File: config.mk
export PLATFORM = ihp-sg13g2
export DESIGN_NAME = vga_pattern_gen_flat
export DESIGN_NICKNAME = d
export VERILOG_FILES = /design/src/rtl/vga_pkg.sv /design/src/rtl/vga_pattern_gen_if.sv /design/src/rtl/vga_bounce_axis.sv /design/src/rtl/vga_pattern_gen.sv /design/src/flat_wrapper.sv
export SDC_FILE = /design/constraint.sdc
export NUM_CORES = 1
export LEC_CHECK = 0
export BUFFER_PORTS_ARGS = -buffer_cell sg13g2_buf_4
export CORE_UTILIZATION = 60
export CTS_CLUSTER_DIAMETER = 150
export CTS_CLUSTER_SIZE = 5
export DETAILED_ROUTE_END_ITERATION = 8
export HOLD_SLACK_MARGIN = 0.12
export PLACE_DENSITY = 0.82
export SLEW_MARGIN = 20
export SYNTH_ARGS = -nofsm -noshare
export SYNTH_HDL_FRONTEND = slang
export SYNTH_SLANG_ARGS = --single-unit
File: constraint.sdc
create_clock -name clock -period 3.7 [get_ports clock]
set_input_delay 0 -clock clock [delete_from_list [all_inputs] [get_ports clock]]
set_output_delay 0 -clock clock [all_outputs]
set_load 0.02 [all_outputs]
File: src/rtl/vga_pkg.sv
// Shared VGA definitions: visible-area defaults, pattern modes and colour constants.
package vga_pkg;

  localparam int H_ACTIVE = 640;
  localparam int V_ACTIVE = 480;

  typedef enum logic [1:0] {
    BARS     = 2'd0,
    GRADIENT = 2'd1,
    CHECKER  = 2'd2,
    BOX      = 2'd3
  } mode_t;

  localparam logic [23:0] COL_WHITE   = 24'hFFFFFF;
  localparam logic [23:0] COL_YELLOW  = 24'hFFFF00;
  localparam logic [23:0] COL_CYAN    = 24'h00FFFF;
  localparam logic [23:0] COL_GREEN   = 24'h00FF00;
  localparam logic [23:0] COL_MAGENTA = 24'hFF00FF;
  localparam logic [23:0] COL_RED     = 24'hFF0000;
  localparam logic [23:0] COL_BLUE    = 24'h0000FF;
  localparam logic [23:0] COL_BLACK   = 24'h000000;
  localparam logic [23:0] COL_BOX_BG  = 24'h000040;

  function automatic mode_t next_mode(input mode_t m);
    case (m)
      BARS:     return GRADIENT;
      GRADIENT: return CHECKER;
      CHECKER:  return BOX;
      default:  return BARS;
    endcase
  endfunction

  // Standard colour-bar order, left to right
  function automatic logic [23:0] bar_colour(input logic [2:0] k);
    case (k)
      3'd0:    return COL_WHITE;
      3'd1:    return COL_YELLOW;
      3'd2:    return COL_CYAN;
      3'd3:    return COL_GREEN;
      3'd4:    return COL_MAGENTA;
      3'd5:    return COL_RED;
      3'd6:    return COL_BLUE;
      default: return COL_BLACK;
    endcase
  endfunction

endpackage

File: src/rtl/vga_pattern_gen_if.sv
// Pixel-coordinate in / colour out bundle between the timing source and the pattern generator.
interface vga_pattern_gen_if;

  logic       pixel_en;
  logic [9:0] x;
  logic [9:0] y;
  logic       active;
  logic       frame_start;
  logic       mode_next;
  logic [7:0] R;
  logic [7:0] G;
  logic [7:0] B;
  logic       valid;
  logic [1:0] mode;

  modport master (
    output pixel_en, x, y, active, frame_start, mode_next,
    input  R, G, B, valid, mode
  );

  modport slave (
    input  pixel_en, x, y, active, frame_start, mode_next,
    output R, G, B, valid, mode
  );

endinterface

File: src/rtl/vga_bounce_axis.sv
// One axis of the bouncing box: steps by STEP per frame, saturating at 0 and LIMIT and reversing there.
module vga_bounce_axis #(
  parameter int LIMIT = 608,
  parameter int STEP  = 2
) (
  input  logic       clock,
  input  logic       reset,
  input  logic       step,
  output logic [9:0] pos
);

  localparam logic [10:0] LIMIT_W = 11'(LIMIT);
  localparam logic [10:0] STEP_W  = 11'(STEP);

  // dir high means moving towards LIMIT
  logic        dir;
  logic [10:0] pos_ext;

  assign pos_ext = {1'b0, pos};

  always_ff @(posedge clock or posedge reset) begin
    if (reset) begin
      pos <= '0;
      dir <= 1'b1;
    end else if (step) begin
      if (dir) begin
        if (pos_ext + STEP_W >= LIMIT_W) begin
          pos <= LIMIT_W[9:0];
          dir <= 1'b0;
        end else begin
          pos <= pos + STEP_W[9:0];
        end
      end else begin
        if (pos_ext <= STEP_W) begin
          pos <= '0;
          dir <= 1'b1;
        end else begin
          pos <= pos - STEP_W[9:0];
        end
      end
    end
  end

endmodule

File: src/rtl/vga_pattern_gen.sv
// Bring-up test-pattern source for the VGA output path: four selectable patterns, two-strobe latency.
module vga_pattern_gen #(
  parameter int H_ACTIVE   = vga_pkg::H_ACTIVE,
  parameter int V_ACTIVE   = vga_pkg::V_ACTIVE,
  parameter int BOX_SIZE   = 32,
  parameter int BOX_STEP   = 2,
  parameter int CHECK_LOG2 = 5
) (
  input  logic               clock,
  input  logic               reset,
  vga_pattern_gen_if.slave   bus
);

  import vga_pkg::*;

  mode_t       mode_q;
  logic        pending;
  logic [9:0]  box_x;
  logic [9:0]  box_y;

  logic [2:0]  bar_idx;
  logic        box_hit;
  logic [10:0] x_ext;
  logic [10:0] y_ext;

  logic [9:0]  s1_x;
  logic [9:0]  s1_y;
  logic        s1_active;
  mode_t       s1_mode;
  logic [2:0]  s1_bar;
  logic        s1_check;
  logic        s1_hit;

  logic [23:0] colour;
  logic [7:0]  r_q;
  logic [7:0]  g_q;
  logic [7:0]  b_q;
  logic        valid_q;

  // Presses are latched until the frame boundary so the mode only ever moves one step per frame
  always_ff @(posedge clock or posedge reset) begin
    if (reset) begin
      mode_q  <= BARS;
      pending <= 1'b0;
    end else if (bus.frame_start && (pending || bus.mode_next)) begin
      mode_q  <= next_mode(mode_q);
      pending <= 1'b0;
    end else if (bus.mode_next) begin
      pending <= 1'b1;
    end
  end

  vga_bounce_axis #(.LIMIT(H_ACTIVE - BOX_SIZE), .STEP(BOX_STEP)) u_axis_x (
    .clock (clock),
    .reset (reset),
    .step  (bus.frame_start),
    .pos   (box_x)
  );

  vga_bounce_axis #(.LIMIT(V_ACTIVE - BOX_SIZE), .STEP(BOX_STEP)) u_axis_y (
    .clock (clock),
    .reset (reset),
    .step  (bus.frame_start),
    .pos   (box_y)
  );

  assign x_ext = {1'b0, bus.x};
  assign y_ext = {1'b0, bus.y};

  // Bar boundaries fold to constants at elaboration, so this is a compare chain rather than a divide
  always_comb begin
    bar_idx = '0;
    for (int k = 1; k < 8; k++) begin
      if (int'(bus.x) >= (k * H_ACTIVE) / 8) bar_idx = 3'(k);
    end
  end

  assign box_hit = (x_ext >= {1'b0, box_x}) && (x_ext < {1'b0, box_x} + 11'(BOX_SIZE)) &&
                   (y_ext >= {1'b0, box_y}) && (y_ext < {1'b0, box_y} + 11'(BOX_SIZE));

  always_ff @(posedge clock or posedge reset) begin
    if (reset) begin
      s1_x      <= '0;
      s1_y      <= '0;
      s1_active <= 1'b0;
      s1_mode   <= BARS;
      s1_bar    <= '0;
      s1_check  <= 1'b0;
      s1_hit    <= 1'b0;
    end else if (bus.pixel_en) begin
      s1_x      <= bus.x;
      s1_y      <= bus.y;
      s1_active <= bus.active;
      s1_mode   <= mode_q;
      s1_bar    <= bar_idx;
      s1_check  <= bus.x[CHECK_LOG2] ^ bus.y[CHECK_LOG2];
      s1_hit    <= box_hit;
    end
  end

  always_comb begin
    colour = COL_BLACK;
    case (s1_mode)
      BARS:     colour = bar_colour(s1_bar);
      GRADIENT: colour = {s1_x[9:2], s1_y[8:1], 8'(({1'b0, s1_x} + {1'b0, s1_y}) >> 3)};
      CHECKER:  colour = s1_check ? COL_WHITE : COL_BLACK;
      BOX:      colour = s1_hit ? COL_RED : COL_BOX_BG;
      default:  colour = COL_BLACK;
    endcase
    if (!s1_active) colour = COL_BLACK;
  end

  always_ff @(posedge clock or posedge reset) begin
    if (reset) begin
      r_q     <= '0;
      g_q     <= '0;
      b_q     <= '0;
      valid_q <= 1'b0;
    end else if (bus.pixel_en) begin
      r_q     <= colour[23:16];
      g_q     <= colour[15:8];
      b_q     <= colour[7:0];
      valid_q <= s1_active;
    end
  end

  assign bus.R     = r_q;
  assign bus.G     = g_q;
  assign bus.B     = b_q;
  assign bus.valid = valid_q;
  assign bus.mode  = mode_q;

endmodule

File: src/flat_wrapper.sv
// flat-port wrapper written by rule: the top's interface ports become plain ports
module vga_pattern_gen_flat import vga_pkg::*;
#(
  parameter int H_ACTIVE   = vga_pkg::H_ACTIVE,
  parameter int V_ACTIVE   = vga_pkg::V_ACTIVE,
  parameter int BOX_SIZE   = 32,
  parameter int BOX_STEP   = 2,
  parameter int CHECK_LOG2 = 5
)
  (clock, reset, bus_pixel_en, bus_x, bus_y, bus_active, bus_frame_start, bus_mode_next, bus_R, bus_G, bus_B, bus_valid, bus_mode);
  vga_pattern_gen_if bus_i ();
  input  logic clock;
  input  logic reset;
  input wire logic [$bits(bus_i.pixel_en)-1:0] bus_pixel_en;
  input wire logic [$bits(bus_i.x)-1:0] bus_x;
  input wire logic [$bits(bus_i.y)-1:0] bus_y;
  input wire logic [$bits(bus_i.active)-1:0] bus_active;
  input wire logic [$bits(bus_i.frame_start)-1:0] bus_frame_start;
  input wire logic [$bits(bus_i.mode_next)-1:0] bus_mode_next;
  output wire logic [$bits(bus_i.R)-1:0] bus_R;
  output wire logic [$bits(bus_i.G)-1:0] bus_G;
  output wire logic [$bits(bus_i.B)-1:0] bus_B;
  output wire logic [$bits(bus_i.valid)-1:0] bus_valid;
  output wire logic [$bits(bus_i.mode)-1:0] bus_mode;
  assign bus_i.pixel_en = bus_pixel_en;
  assign bus_i.x = bus_x;
  assign bus_i.y = bus_y;
  assign bus_i.active = bus_active;
  assign bus_i.frame_start = bus_frame_start;
  assign bus_i.mode_next = bus_mode_next;
  assign bus_R = bus_i.R;
  assign bus_G = bus_i.G;
  assign bus_B = bus_i.B;
  assign bus_valid = bus_i.valid;
  assign bus_mode = bus_i.mode;
  vga_pattern_gen #(.H_ACTIVE(H_ACTIVE), .V_ACTIVE(V_ACTIVE), .BOX_SIZE(BOX_SIZE), .BOX_STEP(BOX_STEP), .CHECK_LOG2(CHECK_LOG2)) u_core (.clock(clock), .reset(reset), .bus(bus_i));
endmodule
==> results of run 1 <==
## power by group through the flow
stage	Sequential [uW]	Combinational (uW)	Clock, uW
finish	1590	1070	546
global route	1620	1180	591
CTS	1590	1060	554
detailed placement	1600	1030	0
global placement	1590	991	0
floorplan	1550	784	0
## timing repair
| item | in CTS | in global routing |
|---|---|---|
| hold buffers | 32 | 0 |
| setup buffers | 0 | 0 |
| hold endpoints to repair | 52 | 0 |
## worst max-delay path, stage by stage (launching register included)
cell and delay (ns):
dfrbpq_1 0.19, a21o_1 0.13, a221oi_1 0.29, o21ai_1 0.16
a221oi_1 0.26, a221oi_1 0.18, xnor2_1 0.13, o21ai_1 0.08
## sequential cells by signal, indices dropped and copies added, names as in the netlist
| signal | count |
|---|---|
| u_core.s1_x | 10 |
| u_core.s1_y | 10 |
| u_core.u_axis_x.pos | 9 |
| u_core.u_axis_y.pos | 9 |
| u_core.bus.B | 8 |
| u_core.bus.G | 8 |
| u_core.bus.R | 8 |
| u_core.s1_bar | 3 |
| u_core.bus.mode | 2 |
| u_core.s1_mode | 2 |
| u_core.bus.valid | 1 |
| u_core.pending | 1 |
| u_core.s1_active | 1 |
| u_core.s1_check | 1 |
| u_core.s1_hit | 1 |
| u_core.u_axis_x.dir | 1 |
| u_core.u_axis_y.dir | 1 |
## worst max-delay path by stage
stage / start / endpoint / cells after the start
after floorplan: reset / u_core.bus.B[0] / 1
after global placement: u_core.s1_x[0] / u_core.bus.B[6] / 7
after detailed placement: u_core.s1_x[0] / u_core.bus.B[6] / 7
after CTS: u_core.s1_x[0] / u_core.bus.B[6] / 7
after global routing: u_core.s1_x[0] / u_core.bus.B[6] / 7
final: u_core.s1_x[0] / u_core.bus.B[6] / 7
## routing by layer
metal   wire, um  up-vias  GRT usage (%)
Metal1         -     2337              -
Metal2      9070     2132           26.5
Metal3      6820      218           13.3
Metal4      1160        6          0.672
Metal5         9        -              0
## stage by stage
| stage | hold WS [ns] | area [sq um] | util, % | power (uW) |
|---|---|---|---|---|
| 3_5_place_dp | 0.165 | 9410 | 66.4 | 2630 |
| 2_1_floorplan | 0.0994 | 8840 | - | 2330 |
| 4_1_cts | 0.225 | 10300 | 73.0 | 3200 |
| 6_report | 0.237 | 10300 | 73.0 | 3200 |
| 3_3_place_gp | 0.157 | 9410 | 66.4 | 2580 |
| 5_1_grt | 0.220 | 10300 | 73.0 | 3390 |
## kinds of logic (layout without fill, tap and decap cells)
family,after synthesis,after routing,synth area share [%]
xor gates and xnor gates,20,20,3.28
buffers and inverters,82,174,7.31
AOI/OAI and AO/OA,195,195,21.4
DFF,76,76,42.1
and+or+nand+nor,205,205,19.9
muxes,29,29,5.97
## area by class of cell
cell class	count	share of cell area [%]
flip-flops and latches	76	36.0
inverters	25	1.37
clock inverters	4	0.210
repair buffers	128	15.4
multi-input cells	449	43.2
clock buffers	17	3.79
## synth_stat cells
cell | n | area, sq um
nor2_1 | 39 | 283
nand2b_1 | 29 | 263
nor3_1 | 21 | 191
a22oi_1 | 16 | 174
inv_4 | 1 | 10.9
and2_1 | 10 | 90.7
nand3b_1 | 2 | 25.4
buf_4 | 2 | 29.0
or3_1 | 1 | 12.7
xor2_1 | 7 | 102
a21oi_1 | 67 | 608
mux2_1 | 28 | 508
nor2b_1 | 13 | 118
or2_1 | 8 | 72.6
and4_1 | 2 | 29.0
buf_1 | 45 | 327
buf_8 | 4 | 94.3
xnor2_1 | 13 | 189
a21o_1 | 12 | 152
o21ai_1 | 91 | 826
inv_1 | 24 | 131
and3_1 | 7 | 88.9
buf_2 | 6 | 54.4
nand2_1 | 54 | 392
a221oi_1 | 9 | 131
or2_2 | 2 | 21.8
nand3_1 | 11 | 99.8
or4_1 | 2 | 29.0
nand4_1 | 4 | 43.5
mux2_2 | 1 | 20.0
dfrbpq_1 | 76 | 3720
==> run metrics, run 1 <==
Syn Inst Count=607; # port buffers=52; Setup TNS=0 ns; post-route ant nets=0; synth unique cells=31; DR WL/cell=24.4 um; sequential-to-total area share from yosys stat=42.1%; Internal=2230 uW; WP data required=3.90 ns; CTS Buffer Depth=2; register area=3720 sq um; Final Max Tran Viols=0; FILL cells=620; worst hold endpoint=u_core.s1_y[3]; Initial Utilization=62.4%; synthesized area=8840 sq um; Cells after DPL=646; Slew @ Worst Pin=0.312 ns; Flop pwr share=49.7%; sw frac=30.3%; MaxCap Viol Count=0; Detail Placement HPWL=12,900 um; largest net degree at the start of global routing=17; leakage=0.319 uW; Final Hold Viols=0; Setup-failing EPs final=0; commonest non-fill, non-tap cell in the layout=o21ai_1; cts bufs inserted=17; CP Capture Type=flip-flop; final wirelength=17,100 um; # DRC=0; R2R Path End=u_core.bus.B[6]; NumNets Final=723; Multi-input gate area=4470 sq um; non-filler instance count after layout=699; post-synthesis net count=633; grt total ovfl=0; synth warn=1; Reg2Reg Depth=7; row count=31; Worst Hold Launch=bus_y[3]; class of the most critical setup path=reg2reg; syn_area_per_cell=14.6 sq um; clock slew at reported path FFs=0.03 ns; Max IR drop VDD=4180 uV; Max Fanout on Critical Path=4; Setup Slack @ Placement=2.15 ns; Sw Pwr=970 uW; DIE WIDTH=156 um; status=finished, violations left; Via Count=4,693; RSZ-0062 raised after global routing=no; violated checks=max-fanout violations; Die Y=156 um; final worst path period need=1.55 ns; share of post-route cells with drive strength above 1=10.4%; Rel. slew slack=87.6%; CP Data Arrival Time=1.75 ns; DRT iter0 DRCs=524; diodes inserted=0; R2R Setup Slk=2.15 ns; GRT Util Overall=9.73%; fin crit share=41.8%; Final Worst Setup Slack=2.15 ns; clk root buf=buf_4; max-fanout violation count=1; initial antenna violation count=0; Max Clk Rate=0.646 GHz; synthesis-stage register bit count=76; Worst Skew=0.00768 ns; number of global-route vias before repair=4,450; area delta synth->final=17.0%; commonest cells after routing, fill and taps aside=o21ai_1, dfrbpq_1, a21oi_1, nand2_1, buf_4; die footprint=24,500 sq um; Clock Latency Late Sink=0.33 ns; clock power share=17.0%; CTS Sinks=76; TAP cells=0; CTS resizes=0; drt pass-1 iters=4; CORE AREA=14,200 sq um; Worst Setup Start Kind=flip-flop; Hold WC Path Type=in2reg; combinational share of power=33.3%; CTS tree=done; routability cong.=0.483; Critical R2R Launch=u_core.s1_x[0]; DR vias/cell=6.71; Hold Path Depth=4; I/O pins=53; htree depth=4; pwr dens=310 nW/um^2; first-pass GRT wire length=27,900 um
Note: power is estimated with default switching activity, not from simulation.
==> run 2: changes to the inputs <==
--- a/config.mk
+++ b/config.mk
@@ -6,12 +6,12 @@
 export NUM_CORES = 1
 export LEC_CHECK = 0
 export BUFFER_PORTS_ARGS = -buffer_cell sg13g2_buf_4
-export CORE_UTILIZATION = 60
+export CORE_UTILIZATION = 54
 export CTS_CLUSTER_DIAMETER = 150
 export CTS_CLUSTER_SIZE = 5
 export DETAILED_ROUTE_END_ITERATION = 8
 export HOLD_SLACK_MARGIN = 0.12
-export PLACE_DENSITY = 0.82
+export PLACE_DENSITY = 0.78
 export SLEW_MARGIN = 20
 export SYNTH_ARGS = -nofsm -noshare
 export SYNTH_HDL_FRONTEND = slang
==> constraint.sdc (replaced) <==
create_clock -name clock -period 1.24 [get_ports clock]
set_input_delay 0 -clock clock [delete_from_list [all_inputs] [get_ports clock]]
set_output_delay 0 -clock clock [all_outputs]
set_load 0.02 [all_outputs]
==> run 2 against run 1 <==
Final area rose by 7.3%. Sequential power rose to 3.0 times the previous value. Non-clock buffer count rose by 77. Register-to-register slack got worse by 2.3 ns. Fmax rose by 12%. Largest power group unchanged. Combinational power rose to 3.5 times the previous value. The run ends with max-fanout violations, negative setup slack unresolved.
==> run metrics, run 2 (same netlist as run 1, synthesis figures left out) <==
status=finished, violations left; violated checks=max-fanout violations, negative setup slack; pwr dens=914 nW/um^2 (+200%); area delta synth->final=25.6%; FILL cells=769 (+24%); drt pass-1 iters=4 (unchanged); Final Util=70.0% (-3.0 points); MaxCap Viol Count=0 (unchanged); die footprint=26,500 sq um (+8.6%); NumNets Final=800 (+11%); final hold slack=0.215 ns (-0.0220 ns); Final Worst Setup Slack=-0.147 ns (-2.30 ns); commonest cells after routing, fill and taps aside=buf_1, o21ai_1, a21oi_1, dfrbpq_1, buf_4; final worst path period need=1.39 ns (-0.160 ns); share of post-route cells with drive strength above 1=15.5% (+5.0 points); fin crit share=112% (+70 points); Detail Placement HPWL=13,600 um (+5.0%); top flop regs=u_core.s1_x x10, u_core.s1_y x10; R2R Path End=u_core.bus.B[6]; first-pass GRT wire length=28,600 um (+2.4%); Critical R2R Launch=u_core.s1_y[0]; Reg2Reg Depth=8 (+1); Worst Skew=0.00782 ns (+0.000139 ns); clk root buf=buf_4; final wirelength=18,200 um (+6.4%); CTS Buffer Depth=2 (unchanged); Worst Hold Launch=bus_frame_start; CP Data Arrival Time=1.59 ns (-0.16 ns); largest net degree at the start of global routing=17 (unchanged); DR WL/cell=23.4 um (-4.1%); GRT Util Overall=9.26% (-0.47 points); Max IR drop VDD=5760 uV (+38%); diodes inserted=0 (unchanged); Clock Latency Late Sink=0.34 ns (about the same); Slew @ Worst Pin=0.320 ns (+0.00808 ns); CTS tree=done; Die Y=163 um (+4.2%); grt total ovfl=0 (unchanged); DIE WIDTH=163 um (+4.2%); placed inst area=9870 sq um (+5.0%); max-fanout violation count=1 (unchanged); Hold WC Path Type=in2reg; Max Fanout on Critical Path=4 (unchanged); # DRC=0 (unchanged); row count=33 (+6.5%); DR vias/cell=6.34 (-5.5%); Worst Setup Start Kind=flip-flop; Final Hold Viols=0 (unchanged); Via Count=4,921 (+4.9%); Setup Slack @ Placement=-0.112 ns (-2.26 ns); non-filler instance count after layout=776 (+11%); Hold Path Depth=3 (-1); DRT iter0 DRCs=504 (-3.8%); cts bufs inserted=17 (unchanged); number of global-route vias before repair=4,680 (+5.2%); R2R Setup Slk=-0.15 ns (-2.30 ns); commonest non-fill, non-tap cell in the layout=buf_1; CORE AREA=15,900 sq um (+12%); initial antenna violation count=0 (unchanged); Max Clk Rate=0.721 GHz (+12%); TAP cells=0 (unchanged); clock slew at reported path FFs=0.04 ns (about the same); htree depth=4 (unchanged); class of the most critical setup path=reg2reg; CTS Sinks=76 (unchanged); worst hold endpoint=u_core.u_axis_x.dir; WP data required=1.45 ns (-2.45 ns); I/O pins=53 (unchanged); # port buffers=52 (unchanged); Final Max Tran Viols=0 (unchanged); leakage=0.378 uW (+19%); RSZ-0062 raised after global routing=yes; Cells after DPL=707 (+9.4%); Initial Utilization=55.7% (-6.7 points); Final Cell Area=11,100 sq um (+7.3%); CP Capture Type=flip-flop; post-route ant nets=0 (unchanged); Rel. slew slack=87.2% (-0.32 points); routability cong.=0.491 (+1.5%); Setup-failing EPs final=8 (+8)
run 2: critical path: stages (launching register included):
cell and delay [ns]:
dfrbpq_2 0.19, a21o_1 0.13, a221oi_1 0.15, buf_2 0.14, o21ai_1 0.09, a221oi_1 0.20, a221oi_1 0.15, xnor2_1 0.12
o21ai_1 0.09
run 2: routing by layer:
metal	vias up	global-route usage, %	routed length [um]
Metal1	2492	-	-
Metal2	2206	24.0	9540
Metal3	223	13.4	7390
Metal4	0	0.951	1230
Metal5	-	0	0
run 2: cell type report:
type                    count  area, sq um  area share, %
inverters                  25          143           1.29
flip-flops and latches     76         3750           33.8
repair buffers            205         2230           20.1
clock inverters             4         21.8          0.196
multi-input cells         449         4560           41.1
clock buffers              17          392           3.53
run 2: power breakdown:
part | switching [uW] | total [uW] | internal, uW
clock network | 655 | 1640 | 982
logic | 1970 | 3770 | 1800
registers | 455 | 4740 | 4290
total | 3080 | 10100 | 7070
run 2: how the worst max path moves through the flow:
stage | from | endpoint | slack, ns | cells past startpoint
after floorplan | u_core.s1_x[0] | u_core.bus.B[6] | -0.04 | 7
after global placement | u_core.s1_x[0] | u_core.bus.B[4] | -0.03 | 9
after detailed placement | u_core.s1_x[0] | u_core.bus.B[2] | -0.11 | 9
after CTS | u_core.s1_y[0] | u_core.bus.B[4] | -0.12 | 9
after global routing | u_core.s1_y[0] | u_core.bus.B[1] | -0.22 | 9
final | u_core.s1_y[0] | u_core.bus.B[6] | -0.15 | 8
run 2: per-stage QoR:
stage	total power (uW)	setup TNS [ns]
after CTS	9800	-0.578
final	10100	-0.745
after global placement	7910	-0.0782
after global routing	10700	-1.81
after detailed placement	8040	-0.585
after floorplan	6970	-0.0402
run 2: timing repair:
item | in CTS | in global routing
hold buffers | 31 | 0
setup buffers | 2 | 16
endpoints found under the setup margin | 14 | 24
endpoints found under the hold margin | 68 | 0
pin swaps | 13 | 13
gates resized for setup | 11 | 34
